### src/rtl/dff_bank_reader.sv
// ============================================================================
// Module   : dff_bank_reader
// Brief    : Snapshots NUM_REGS 32-bit registers on start, then streams them
//            out register 0 first over a valid/ready interface.
//            Optional macro DFF_READER_PARITY_EN adds a registered
//            even-parity output aligned with out_data.
// Revision : 1.0 - initial release
// ============================================================================
`default_nettype none

module dff_bank_reader #(
    parameter int NUM_REGS = 4,
    parameter int IDX_W    = ($clog2(NUM_REGS) > 0) ? $clog2(NUM_REGS) : 1
) (
    input  logic                     clk,
    input  logic                     rst,
    input  logic                     start,
    input  logic [32*NUM_REGS-1:0]   bank_q,
    output logic [31:0]              out_data,
    output logic                     out_valid,
    input  logic                     out_ready,
    output logic                     out_last,
    output logic                     busy,
    output logic                     done
`ifdef DFF_READER_PARITY_EN
    ,
    output logic                     out_parity
`endif
);

    typedef enum logic [1:0] {
        S_IDLE = 2'd0,
        S_SEND = 2'd1,
        S_DONE = 2'd2
    } state_t;

    localparam logic [IDX_W-1:0] c_last_idx = IDX_W'(NUM_REGS - 1);
    localparam logic             c_single   = (NUM_REGS == 1);

    state_t                   r_state_q, w_state_d;
    logic [IDX_W-1:0]         r_idx_q, w_idx_d;
    logic [32*NUM_REGS-1:0]   r_snap_q, w_snap_d;
    logic [31:0]              r_data_q, w_data_d;
    logic                     r_valid_q, w_valid_d;
    logic                     r_last_q, w_last_d;
    logic                     r_busy_q, w_busy_d;
    logic                     r_done_q, w_done_d;
    logic [IDX_W-1:0]         w_idx_inc;
    logic [31:0]              w_words [NUM_REGS];

    // Word view of the snapshot so the next word can be picked by index.
    for (genvar gi = 0; gi < NUM_REGS; gi++) begin : g_words
        assign w_words[gi] = r_snap_q[32*gi +: 32];
    end

    assign w_idx_inc = r_idx_q + IDX_W'(1);

    always_comb begin
        w_state_d = r_state_q;
        w_idx_d   = r_idx_q;
        w_snap_d  = r_snap_q;
        w_data_d  = r_data_q;
        w_valid_d = r_valid_q;
        w_last_d  = r_last_q;
        w_busy_d  = r_busy_q;
        w_done_d  = 1'b0;
        case (r_state_q)
            S_IDLE: begin
                if (start) begin
                    w_snap_d  = bank_q;
                    w_idx_d   = '0;
                    w_data_d  = bank_q[31:0];
                    w_valid_d = 1'b1;
                    w_last_d  = c_single;
                    w_busy_d  = 1'b1;
                    w_state_d = S_SEND;
                end
            end
            S_SEND: begin
                if (out_ready) begin
                    if (r_last_q) begin
                        w_valid_d = 1'b0;
                        w_last_d  = 1'b0;
                        w_done_d  = 1'b1;
                        w_state_d = S_DONE;
                    end else begin
                        w_idx_d  = w_idx_inc;
                        w_data_d = w_words[w_idx_inc];
                        w_last_d = (w_idx_inc == c_last_idx);
                    end
                end
            end
            S_DONE: begin
                w_busy_d  = 1'b0;
                w_state_d = S_IDLE;
            end
            default: begin
                w_valid_d = 1'b0;
                w_last_d  = 1'b0;
                w_busy_d  = 1'b0;
                w_state_d = S_IDLE;
            end
        endcase
    end

    always_ff @(posedge clk or posedge rst) begin
        if (rst) begin
            r_state_q <= S_IDLE;
            r_idx_q   <= '0;
            r_snap_q  <= '0;
            r_data_q  <= '0;
            r_valid_q <= 1'b0;
            r_last_q  <= 1'b0;
            r_busy_q  <= 1'b0;
            r_done_q  <= 1'b0;
        end else begin
            r_state_q <= w_state_d;
            r_idx_q   <= w_idx_d;
            r_snap_q  <= w_snap_d;
            r_data_q  <= w_data_d;
            r_valid_q <= w_valid_d;
            r_last_q  <= w_last_d;
            r_busy_q  <= w_busy_d;
            r_done_q  <= w_done_d;
        end
    end

    assign out_data  = r_data_q;
    assign out_valid = r_valid_q;
    assign out_last  = r_last_q;
    assign busy      = r_busy_q;
    assign done      = r_done_q;

`ifdef DFF_READER_PARITY_EN
    logic r_parity_q;
    logic w_parity_d;

    // Parity follows the word that will be registered, keeping it aligned.
    assign w_parity_d = ^w_data_d;

    always_ff @(posedge clk or posedge rst) begin
        if (rst) begin
            r_parity_q <= 1'b0;
        end else begin
            r_parity_q <= w_parity_d;
        end
    end

    assign out_parity = r_parity_q;
`endif

endmodule

`default_nettype wire
### config.mk
export PLATFORM = asap7
export DESIGN_NAME = dff_bank_reader
export DESIGN_NICKNAME = d
export VERILOG_FILES = /design/src/rtl/dff_bank_reader.sv
export SDC_FILE = /design/constraint.sdc
export NUM_CORES = 1
export LEC_CHECK = 0
export BUFFER_PORTS_ARGS = -buffer_cell BUFx2_ASAP7_75t_R
export CAP_MARGIN = 30
export CORE_MARGIN = 1.5
export CORE_UTILIZATION = 50
export CORNER = TC
export DETAILED_ROUTE_END_ITERATION = 10
export PLACE_DENSITY_LB_ADDON = 0.1
export SLEW_MARGIN = 10
export SYNTH_ARGS = -nofsm -noshare
export SYNTH_HDL_FRONTEND = slang
export SYNTH_SLANG_ARGS = --single-unit
### constraint.sdc
# times in ps, capacitances in fF
create_clock -name clk -period 636 [get_ports clk]
set_clock_uncertainty 10 [all_clocks]
set_input_delay 127.2 -clock clk [delete_from_list [all_inputs] [get_ports clk]]
set_output_delay 127.2 -clock clk [all_outputs]
set_load 1 [all_outputs]
==> results of run 1 <==
==> layout by cell type (no fill, tap or decap) <==
master / instances
INVx6: 4
AO31x2: 1
NOR2x1: 3
BUFx4: 1
NAND2x1: 130
AND2x2: 3
OA211x2: 64
OA21x2: 164
BUFx6f: 3
AO32x1: 1
INVx4: 1
OAI22x1: 1
AOI21x1: 1
NAND2x2: 1
CKINVDCx5p33: 1
OR3x1: 96
BUFx3: 4
TIEHIx1: 168
AND3x4: 1
AND3x1: 2
CKINVDCx6p67: 2
BUFx10: 18
OR2x2: 1
INVx5: 4
AO22x1: 2
DFFASRHQNx1: 168
BUFx2: 168
AO22x2: 32
INVx2: 1
INVx1: 103
AO21x1: 3
BUFx8: 1
INVx3: 1
==> sequential cells by signal (all words and copies together), names as in the netlist <==
register and flops:
r_snap_q 128, out_valid 1, out_last 1, done 1, r_state_q 2, r_idx_q 2
out_data 32, busy 1
==> power breakdown <==
group          total, uW  internal (uW)  switching [uW]
clock network        269            136             133
logic                806            439             367
registers            632            550            81.9
total               1710           1120             582
==> cells by family (layout without fill, tap and decap cells) <==
kind of cell           Yosys count  after routing  synth area share
AOI/OAI and AO/OA              269            269             0.239
and+or+nand+nor                237            237             0.166
other                            1            168          0.000348
DFF                            168            168             0.507
buffers and inverters          175            312            0.0871
==> final cells by class <==
cell class	count	area [sq um]
Fill cell	1436	98.8
Inverter	105	4.65
Multi-Input combinational cell	506	50.9
Timing Repair Buffer	175	13.2
Clock inverter	12	1.97
Tap cell	116	3.38
Sequential cell	168	63.7
Clock buffer	20	3.82
Tie cell	168	7.35
==> metal layers <==
layer,global-route usage,vias to the layer above,part of all wire
M7,0,-,0
M6,0,0,0
M5,0.0289,0,0.041
M4,0.0299,105,0.10
M3,0.183,592,0.47
M2,0.233,5090,0.39
M1,-,3269,-
==> per-stage QoR <==
step | util | area (sq um) | setup WS, ps | hold slack [ps]
after global placement | 0.578 | 143 | 193 | 61.1
final | 0.601 | 149 | 230 | 47.0
after CTS | 0.601 | 149 | 231 | 49.6
after floorplan | - | 133 | 41.2 | 59.7
after global routing | 0.601 | 149 | 215 | 45.0
after detailed placement | 0.578 | 143 | 192 | 60.7
==> worst max-delay path by stage <==
| stage | startpoint | to | slack (ps) | depth (start not counted) |
|---|---|---|---|---|
| global placement | start | out_data[11] | 193 | 5 |
| global route | r_state_q[1] | out_data[13] | 215 | 4 |
| floorplan | rst | busy | 41 | 1 |
| CTS | r_state_q[1] | out_data[12] | 231 | 4 |
| detailed placement | start | out_data[11] | 192 | 5 |
| finish | r_state_q[1] | out_data[12] | 230 | 4 |
==> worst register-to-register path, delay by kind of cell, from the launching register on <==
family	cells	stage delay, ps
and+or+nand+nor	1	92
DFF	1	95
AOI/OAI and AO/OA	3	187
==> metrics.md, run 1 <==
| Metric | Value |
|---|---|
| Status | `finished clean` |
| Slowest CP cell | `AO31x2` |
| Most numerous cell in the Yosys netlist | `DFFASRHQNx1` |
| H-tree levels | `4` |
| Kind of critical path | `register to register` |
| Setup Fix Bufs, Post-CTS | `0` |
| Starting DRT DRC Count | `approximately 150` |
| Vias | `roughly 9100` |
| Peak supply drop | `approximately 4 mV` |
| Dominant synthesized flop cell | `DFFASRHQNx1` |
| Top cell type by total area after synthesis | `DFFASRHQNx1` |
| Detailed placement HPWL | `1820 um` |
| Tightest Pin Transition | `~270 ps` |
| M4 WL | `around 290 um` |
| Later-pin clock latency in the skew report | `87 ps` |
| Clock tree sinks | `168` |
| Worst EP arrival | `between 400 and 500 ps` |
| Die W | `18.8 um` |
| CP top delay family | `compound AO/OA/AOI/OAI gates` |
| RSZ-0062 raised after global routing | `false` |
| Highest clock rate | `2.46 GHz` |
| PD cells | `~11000 nW/um^2` |
| Final hold vios | `0` |
| Cells after Synth | `850` |
| Gr ovfl total | `0` |
| Final wirelength | `around 2900 um` |
| Post-CTS sizing | `0` |
| Row cnt | `58` |
| Die Ht | `roughly 19 um` |
| Share of layout cells above drive strength 1 | `0.412` |
| Setup TNS | `0 ps` |
| Startpoint types | `register` |
| Yosys warns | `1` |
| Port bufs | `between 150 and 200` |
| Pin count of the biggest net entering global routing | `129` |
| Crit-path cells | `AND3x4, AO31x2, OA21x2, AO22x2` |
| Max-cap violations | `0` |
| Synth top cells by count | `168 x DFFASRHQNx1, 164 x OA21x2, 130 x NAND2x1` |
| Core Region | `between 200 and 250 sq um` |
| Worst R2R Path Depth | `4` |
| DR pass1 iterations | `3` |
| Cell area after synthesis | `126 sq um` |
| Reg2Reg Capture Point | `out_data[12]` |
| Synth unique cells | `26` |
| Pwr Total | `between 1500 and 2000 uW` |
| Post-CTS Hold Buffers | `0` |
| Max-slew violation count | `0` |
| FF+latch count, synth | `around 170` |
| Drc violations | `0` |
| Synth top area cells | `DFFASRHQNx1 51%, OA21x2 13%, NAND2x1 9.1%, OR3x1 6.7%, OA211x2 5.9%` |
| Total leakage power | `approximately 0.097 uW` |
| GR Util All Layers | `0.0964` |
| Synth top area share | `0.507` |
| M2 WL | `1100 um` |
| Post-Place Cells | `1238` |
| Fin cells | `between 1000 and 1500` |
| Die area | `355 sq um` |
| GP Congestion | `roughly 0.53` |
| Worst EP required | `slightly below 700 ps` |
| Initial core utilization | `0.507` |
| Critical path's largest stage delay | `roughly 110 ps` |
| Tightest Hold Check Type | `input port to asynchronous set/reset pin` |
| First-pass GRT wire length | `roughly 4500 um` |
| Root Buffer | `BUFx4` |
| CTS tree | `done` |
| I/O pin total | `around 170` |
| Synth async-reset ratio | `1.00` |
| Cts bufs inserted | `17` |
| Routed len/inst | `between 2 and 2.5 um` |
| ANT nets after route | `0` |
| Seq/Total Area, Yosys | `0.507` |
| Nets | `roughly 1300` |
| Crit path max fanout | `66` |
| Ant diodes | `0` |
| Crit path buffers/inverters | `0` |
| Vias per inst | `between 7 and 8` |
| Crit share post-route | `0.639` |
| CTS max path bufs | `2` |
| Worst Setup End Kind | `register` |
| Area grow syn2layout | `18.6%` |
| Final setup fails | `0` |
| Max-slew headroom | `0.159` |
| Period minus WS final | `roughly 410 ps` |
| Clock slew at reported path FFs | `21 ps` |
| M3 WL | `between 1000 and 1500 um` |
| Reg-to-Reg Start | `r_state_q[1]` |
| R2R Setup Slk | `between 200 and 250 ps` |
| Vias in the first global route | `8179` |
| Avg Cell Area, Syn | `around 0.15 sq um` |
No activity file was read; power rests on OpenSTA's default activity.
==> run 2: changes to the inputs <==
- clock period: 636 -> 400 ps (I/O delays scaled with it)
==> run 2 against run 1 <==
Via count rose by 0.84%. Global-route usage fell by 0.054 points. Clock-buffer cell count rose by 4. Sequential share of layout area barely moved. Register-to-register slack got worse by 160 ps. First-iteration DRC count rose by 13%. Clock power rose by 58%. Largest power group unchanged. Sequential power rose by 58%. Critical endpoint is now r_snap_q[49]. Design area barely moved. Cell count rose by 0.55%.
==> metrics.md, run 2 (same netlist as run 1, synthesis figures left out) <==
| Metric | Value |
|---|---|
| Status | `finished clean` |
| Total leakage power | `about 0.097 uW` |
| Clock slew at reported path FFs | `between 20 and 25 ps` |
| ANT nets after route | `0` |
| Share of layout cells above drive strength 1 | `0.416` |
| Drc violations | `0` |
| Pin count of the biggest net entering global routing | `129` |
| Final wirelength | `around 2900 um` |
| Crit path buffers/inverters | `2` |
| Cts bufs inserted | `17` |
| PD cells | `around 18000 nW/um^2` |
| Setup Fix Bufs, Post-CTS | `0` |
| H-tree levels | `4` |
| M3 WL | `between 1000 and 1500 um` |
| Kind of critical path | `register to register` |
| Critical path's largest stage delay | `approximately 83 ps` |
| Most frequent cells in the layout | `170 x BUFx2, 168 x DFFASRHQNx1, 168 x TIEHIx1` |
| Startpoint types | `register` |
| CP top delay family | `flip-flops` |
| Clock tree sinks | `around 170` |
| Tightest Pin Transition | `188 ps` |
| Pint | `around 1800 uW` |
| Pwr Total | `~2700 uW` |
| Gr ovfl total | `0` |
| Hold_ws | `4.33 ps` |
| DR pass1 iterations | `4` |
| Crit path max fanout | `around 130` |
| Vias in the first global route | `between 8000 and 9000` |
| Tightest Hold Check Type | `input port to register` |
| Max reg flops | `128` |
| Die W | `roughly 19 um` |
| Worst EP arrival | `about 380 ps` |
| GR Util All Layers | `0.0958` |
| Port bufs | `between 150 and 200` |
| Die area | `about 360 sq um` |
| Fin cells | `~1300` |
| Ant diodes | `0` |
| First-pass GRT wire length | `about 4400 um` |
| Vias | `between 9000 and 10000` |
| Initial core utilization | `0.507` |
| Worst EP required | `about 450 ps` |
| Row cnt | `between 50 and 60` |
| Max-slew violation count | `0` |
| Comb power frac | `0.475` |
| Most common cell after layout, fill and taps aside | `BUFx2` |
| Setup TNS | `0 ps` |
| Final setup fails | `0` |
| Later-pin clock latency in the skew report | `roughly 86 ps` |
| GP Congestion | `0.547` |
| Nets | `between 1000 and 1500` |
| Period minus WS final | `approximately 330 ps` |
| Max-slew headroom | `0.411` |
| Worst Setup End Kind | `register` |
| Vias per inst | `between 7 and 8` |
| RSZ-0062 raised after global routing | `false` |
| Final hold vios | `0` |
| CTS tree | `done` |
| M2 WL | `1110 um` |
| Top sig layer | `M5` |
| I/O pin total | `roughly 170` |
| Peak supply drop | `6.02 mV` |
| Crit share post-route | `0.827` |
| Highest clock rate | `a little over 3 GHz` |
| Layout Utilization | `0.601` |
| M4 WL | `309 um` |
| Detailed placement HPWL | `1840 um` |
| Seq pwr share | `0.369` |
| Post-Place Cells | `roughly 1200` |
| Routed len/inst | `approximately 2.3 um` |
| Die Ht | `between 15 and 20 um` |
| Slowest CP cell | `DFFASRHQNx1` |
| Largest Register | `r_snap_q` |
| Starting DRT DRC Count | `~170` |
| Post-CTS Hold Buffers | `0` |
| Sw Share | `0.336` |
| Area grow syn2layout | `18.5%` |
| Crit-path cells | `INVx2, OR2x2, BUFx10, NAND2x1, OA21x2` |
| Post-CTS sizing | `0` |
| Switching power | `between 900 and 1000 uW` |
| Root Buffer | `BUFx4` |
| CTS max path bufs | `2` |
| Max-cap violations | `0` |
| Core Region | `around 250 sq um` |
| Clock network power share | `0.156` |
## run 2: cell count changes in the layout (fill, tap and decap cells not counted)
cell | previous run | this run
BUFx10 | 18 | 19
BUFx2 | 168 | 170
BUFx3 | 4 | 11
BUFx8 | 1 | 2
CKINVDCx5p33 | 1 | 0
CKINVDCx6p67 | 2 | 0
INVx3 | 1 | 3
INVx4 | 1 | 2
INVx5 | 4 | 2
INVx6 | 4 | 2
## run 2: power by group through the flow
stage / combinational (uW) / clock (uW) / sequential [uW]
global placement: 1270 / 0 / 1010
finish: 1290 / 424 / 1000
detailed placement: 1280 / 0 / 1010
floorplan: 1150 / 0 / 1000
CTS: 1290 / 426 / 1000
global route: 1350 / 441 / 1010
## run 2: layout make-up
class                      count  area, sq um
timing repair buffer         182         13.8
multi-input combinational    506         50.9
tap                          116         3.38
fill                        1380         98.9
sequential                   168         63.7
tie                          168         7.35
inverter                     105         4.65
clock inverter                 8        0.744
clock buffer                  24         4.34
## run 2: final timing paths
| path | start | endpoint | slack, ps | cells after the start |
|---|---|---|---|---|
| worst max-delay path | r_state_q[0] | r_snap_q[49] | 69 | 5 |
| worst min-delay path | bank_q[101] | r_snap_q[101] | 4 | 2 |
| worst max register to register | r_state_q[0] | r_snap_q[49] | 69 | 5 |
| worst min register to register | out_data[14] | out_data[14] | 60 | 2 |
| max in group asynchronous | rst | r_snap_q[49] | 245 | 3 |
| min in group asynchronous | rst | out_data[23] | 14 | 2 |
## run 2: worst reg2reg max path: cells and delay by family, from the launching register on
kind | cells | stage delay (ps)
and+or+nand+nor | 2 | 113
buffers and inverters | 2 | 74
DFF | 1 | 83
AOI/OAI and AO/OA | 1 | 27
## run 2: routing by layer
layer  vias up  global-route usage
M5           0              0.0370
M4         115              0.0284
M6           0                   0
M1        3283                   -
M2        5062               0.231
M3         672               0.177
M7           -                   0
## run 2: stage by stage
stage                     worst slack [ps]  cell area [sq um]
after CTS                             83.2                149
after detailed placement              88.2                144
after floorplan                       89.7                133
after global routing                  65.7                149
after global placement                88.0                144
final                                 69.1                149
==> run 3: changes to the inputs <==
- clock period: 400 -> 340 ps (I/O delays scaled with it)
==> run 3 against run 2 <==
Critical path depth unchanged. Sequential power up 18%. Largest power group unchanged. Hold slack improved by 0.57 ps. Total power rose by 18%. Critical path type unchanged. Routed wire length increased by 3.3%. Via count grew 4.2%. Flip-flop and latch count stayed put. Setup slack got worse by 51 ps. Utilization is 2.3 points higher. Largest cell class unchanged. Non-clock buffer count grew 71.
==> metrics.md, run 3 (same netlist as run 1, synthesis figures left out) <==
| Metric | Value |
|---|---|
| Crit-path cells | `INVx2, OR2x2, BUFx24, NAND2x1, OA21x2` |
| Setup TNS | `0 ps` |
| Worst slack at placement | `51.4 ps` |
| Most frequent cells in the layout | `236 x BUFx2, 168 x DFFASRHQNx1, 168 x TIEHIx1` |
| ANT nets after route | `0` |
| Period minus WS final | `322 ps` |
| Drc violations | `0` |
| Max-slew violation count | `0` |
| M3 WL | `~1400 um` |
| Switching power | `between 1000 and 1500 uW` |
| M4 WL | `323 um` |
| Final worst slack | `about 18 ps` |
| Setup Fix Bufs, Post-CTS | `0` |
| Initial core utilization | `0.507` |
| CTS tree | `done` |
| DR pass1 iterations | `3` |
| Worst R2R Path Depth | `5` |
| Clock slew at reported path FFs | `roughly 18 ps` |
| Seq pwr share | `0.367` |
| PD cells | `slightly above 20000 nW/um^2` |
| Highest clock rate | `around 3.1 GHz` |
| GR Util All Layers | `0.0992` |
| Ant diodes | `0` |
| Kind of critical path | `register to register` |
| Largest Register | `r_snap_q` |
| GP Congestion | `about 0.55` |
| Share of layout cells above drive strength 1 | `0.450` |
| Tightest Hold Check Type | `input port to register` |
| Tightest Pin Transition | `about 190 ps` |
| Cts bufs inserted | `17` |
| Most common cell after layout, fill and taps aside | `BUFx2` |
| Peak supply drop | `~7.1 mV` |
| Vias per inst | `between 7 and 8` |
| Vias | `~9500` |
| Total leakage power | `0.103 uW` |
| Final wirelength | `about 3000 um` |
| Vias in the first global route | `~8400` |
| Hold_sp | `out_ready` |
| Die W | `between 15 and 20 um` |
| Gr ovfl total | `0` |
| Clock network power share | `0.151` |
| Final setup fails | `0` |
| Status | `finished clean` |
| Comb power frac | `0.483` |
| I/O pin total | `about 170` |
| Port bufs | `167` |
| Die Ht | `approximately 19 um` |
| Worst Setup End Kind | `register` |
| Row cnt | `just under 60` |
| Root Buffer | `BUFx4` |
| Max-slew headroom | `0.418` |
| Sw Share | `0.338` |
| Die area | `between 300 and 400 sq um` |
| Critical path's largest stage delay | `83 ps` |
| Startpoint types | `register` |
| Reg-to-Reg Start | `r_state_q[0]` |
| Hold_ws | `4.90 ps` |
| Worst EP arrival | `about 380 ps` |
| Max reg flops | `around 130` |
| Core Region | `248 sq um` |
| R2R Setup Slk | `~18 ps` |
| Starting DRT DRC Count | `roughly 270` |
| Reg2Reg Capture Point | `r_snap_q[39]` |
| Clock tree sinks | `between 150 and 200` |
| Worst Hold End | `r_state_q[1]` |
| Routed len/inst | `2.20 um` |
| RSZ-0062 raised after global routing | `false` |
| Final hold vios | `0` |
| Pint | `about 2100 uW` |
| Detailed placement HPWL | `between 1500 and 2000 um` |
| Later-pin clock latency in the skew report | `about 85 ps` |
| First-pass GRT wire length | `between 4000 and 5000 um` |
| Crit path max fanout | `128` |
| M2 WL | `between 1000 and 1500 um` |
| H-tree levels | `4` |
| Crit share post-route | `0.947` |
| Nets | `1351` |
| CTS max path bufs | `2` |
| Area grow syn2layout | `23.0%` |
| Worst EP required | `395 ps` |
| Pin count of the biggest net entering global routing | `129` |
| Hold path depth | `3` |
| Max-cap violations | `0` |
| Slowest CP cell | `DFFASRHQNx1` |
==> run 3: metrics by stage <==
stage	util	std cells	power, uW	cell area [sq um]
after floorplan	-	1017	2530	133
after global placement	0.585	1251	2710	145
after detailed placement	0.585	1251	2720	145
after CTS	0.623	1348	3220	154
after global routing	0.623	1348	3320	154
final	0.623	1348	3210	154
==> run 3: critical path: cells and delay by family (launching register included) <==
family / cells / cell delay (ps)
compound gates: 1 / 28
buf+inv: 2 / 68
flops: 1 / 83
simple gates: 2 / 67
==> run 3: layer usage <==
layer	GRT usage	up-vias	share of wire
M1	-	3425	-
M2	0.240	5315	0.37
M3	0.187	664	0.47
M4	0.0284	114	0.11
M5	0.0332	0	0.044
M6	0	0	0
M7	0	-	0
==> run 3: cell type report <==
| class | count | area, sq um |
|---|---|---|
| sequential | 168 | 63.7 |
| clock inverter | 9 | 0.816 |
| tie | 168 | 7.35 |
| fill | 1385 | 93.3 |
| timing repair buffer | 253 | 19.6 |
| tap | 116 | 3.38 |
| inverter | 105 | 4.65 |
| multi-input combinational | 506 | 50.9 |
| clock buffer | 23 | 4.04 |
==> run 3: power by group through the flow <==
| stage | combinational [uW] | clock (uW) | sequential, uW |
|---|---|---|---|
| floorplan | 1350 | 0 | 1180 |
| finish | 1550 | 484 | 1180 |
| global route | 1620 | 505 | 1190 |
| detailed placement | 1530 | 0 | 1190 |
| CTS | 1550 | 487 | 1180 |
| global placement | 1520 | 0 | 1190 |
==> run 3: worst max path at each step <==
stage | start | end
3_5_place_dp | r_state_q[0] | r_snap_q[39]
2_1_floorplan | rst | busy
3_3_place_gp | r_state_q[0] | out_data[11]
5_1_grt | r_state_q[0] | r_snap_q[39]
6_report | r_state_q[0] | r_snap_q[39]
4_1_cts | r_state_q[0] | out_data[15]
==> run 3: timing repair <==
action | CTS | global route
hold buffers | 65 | 0
hold endpoints to repair | 98 | 0
resized for setup | 0 | 0
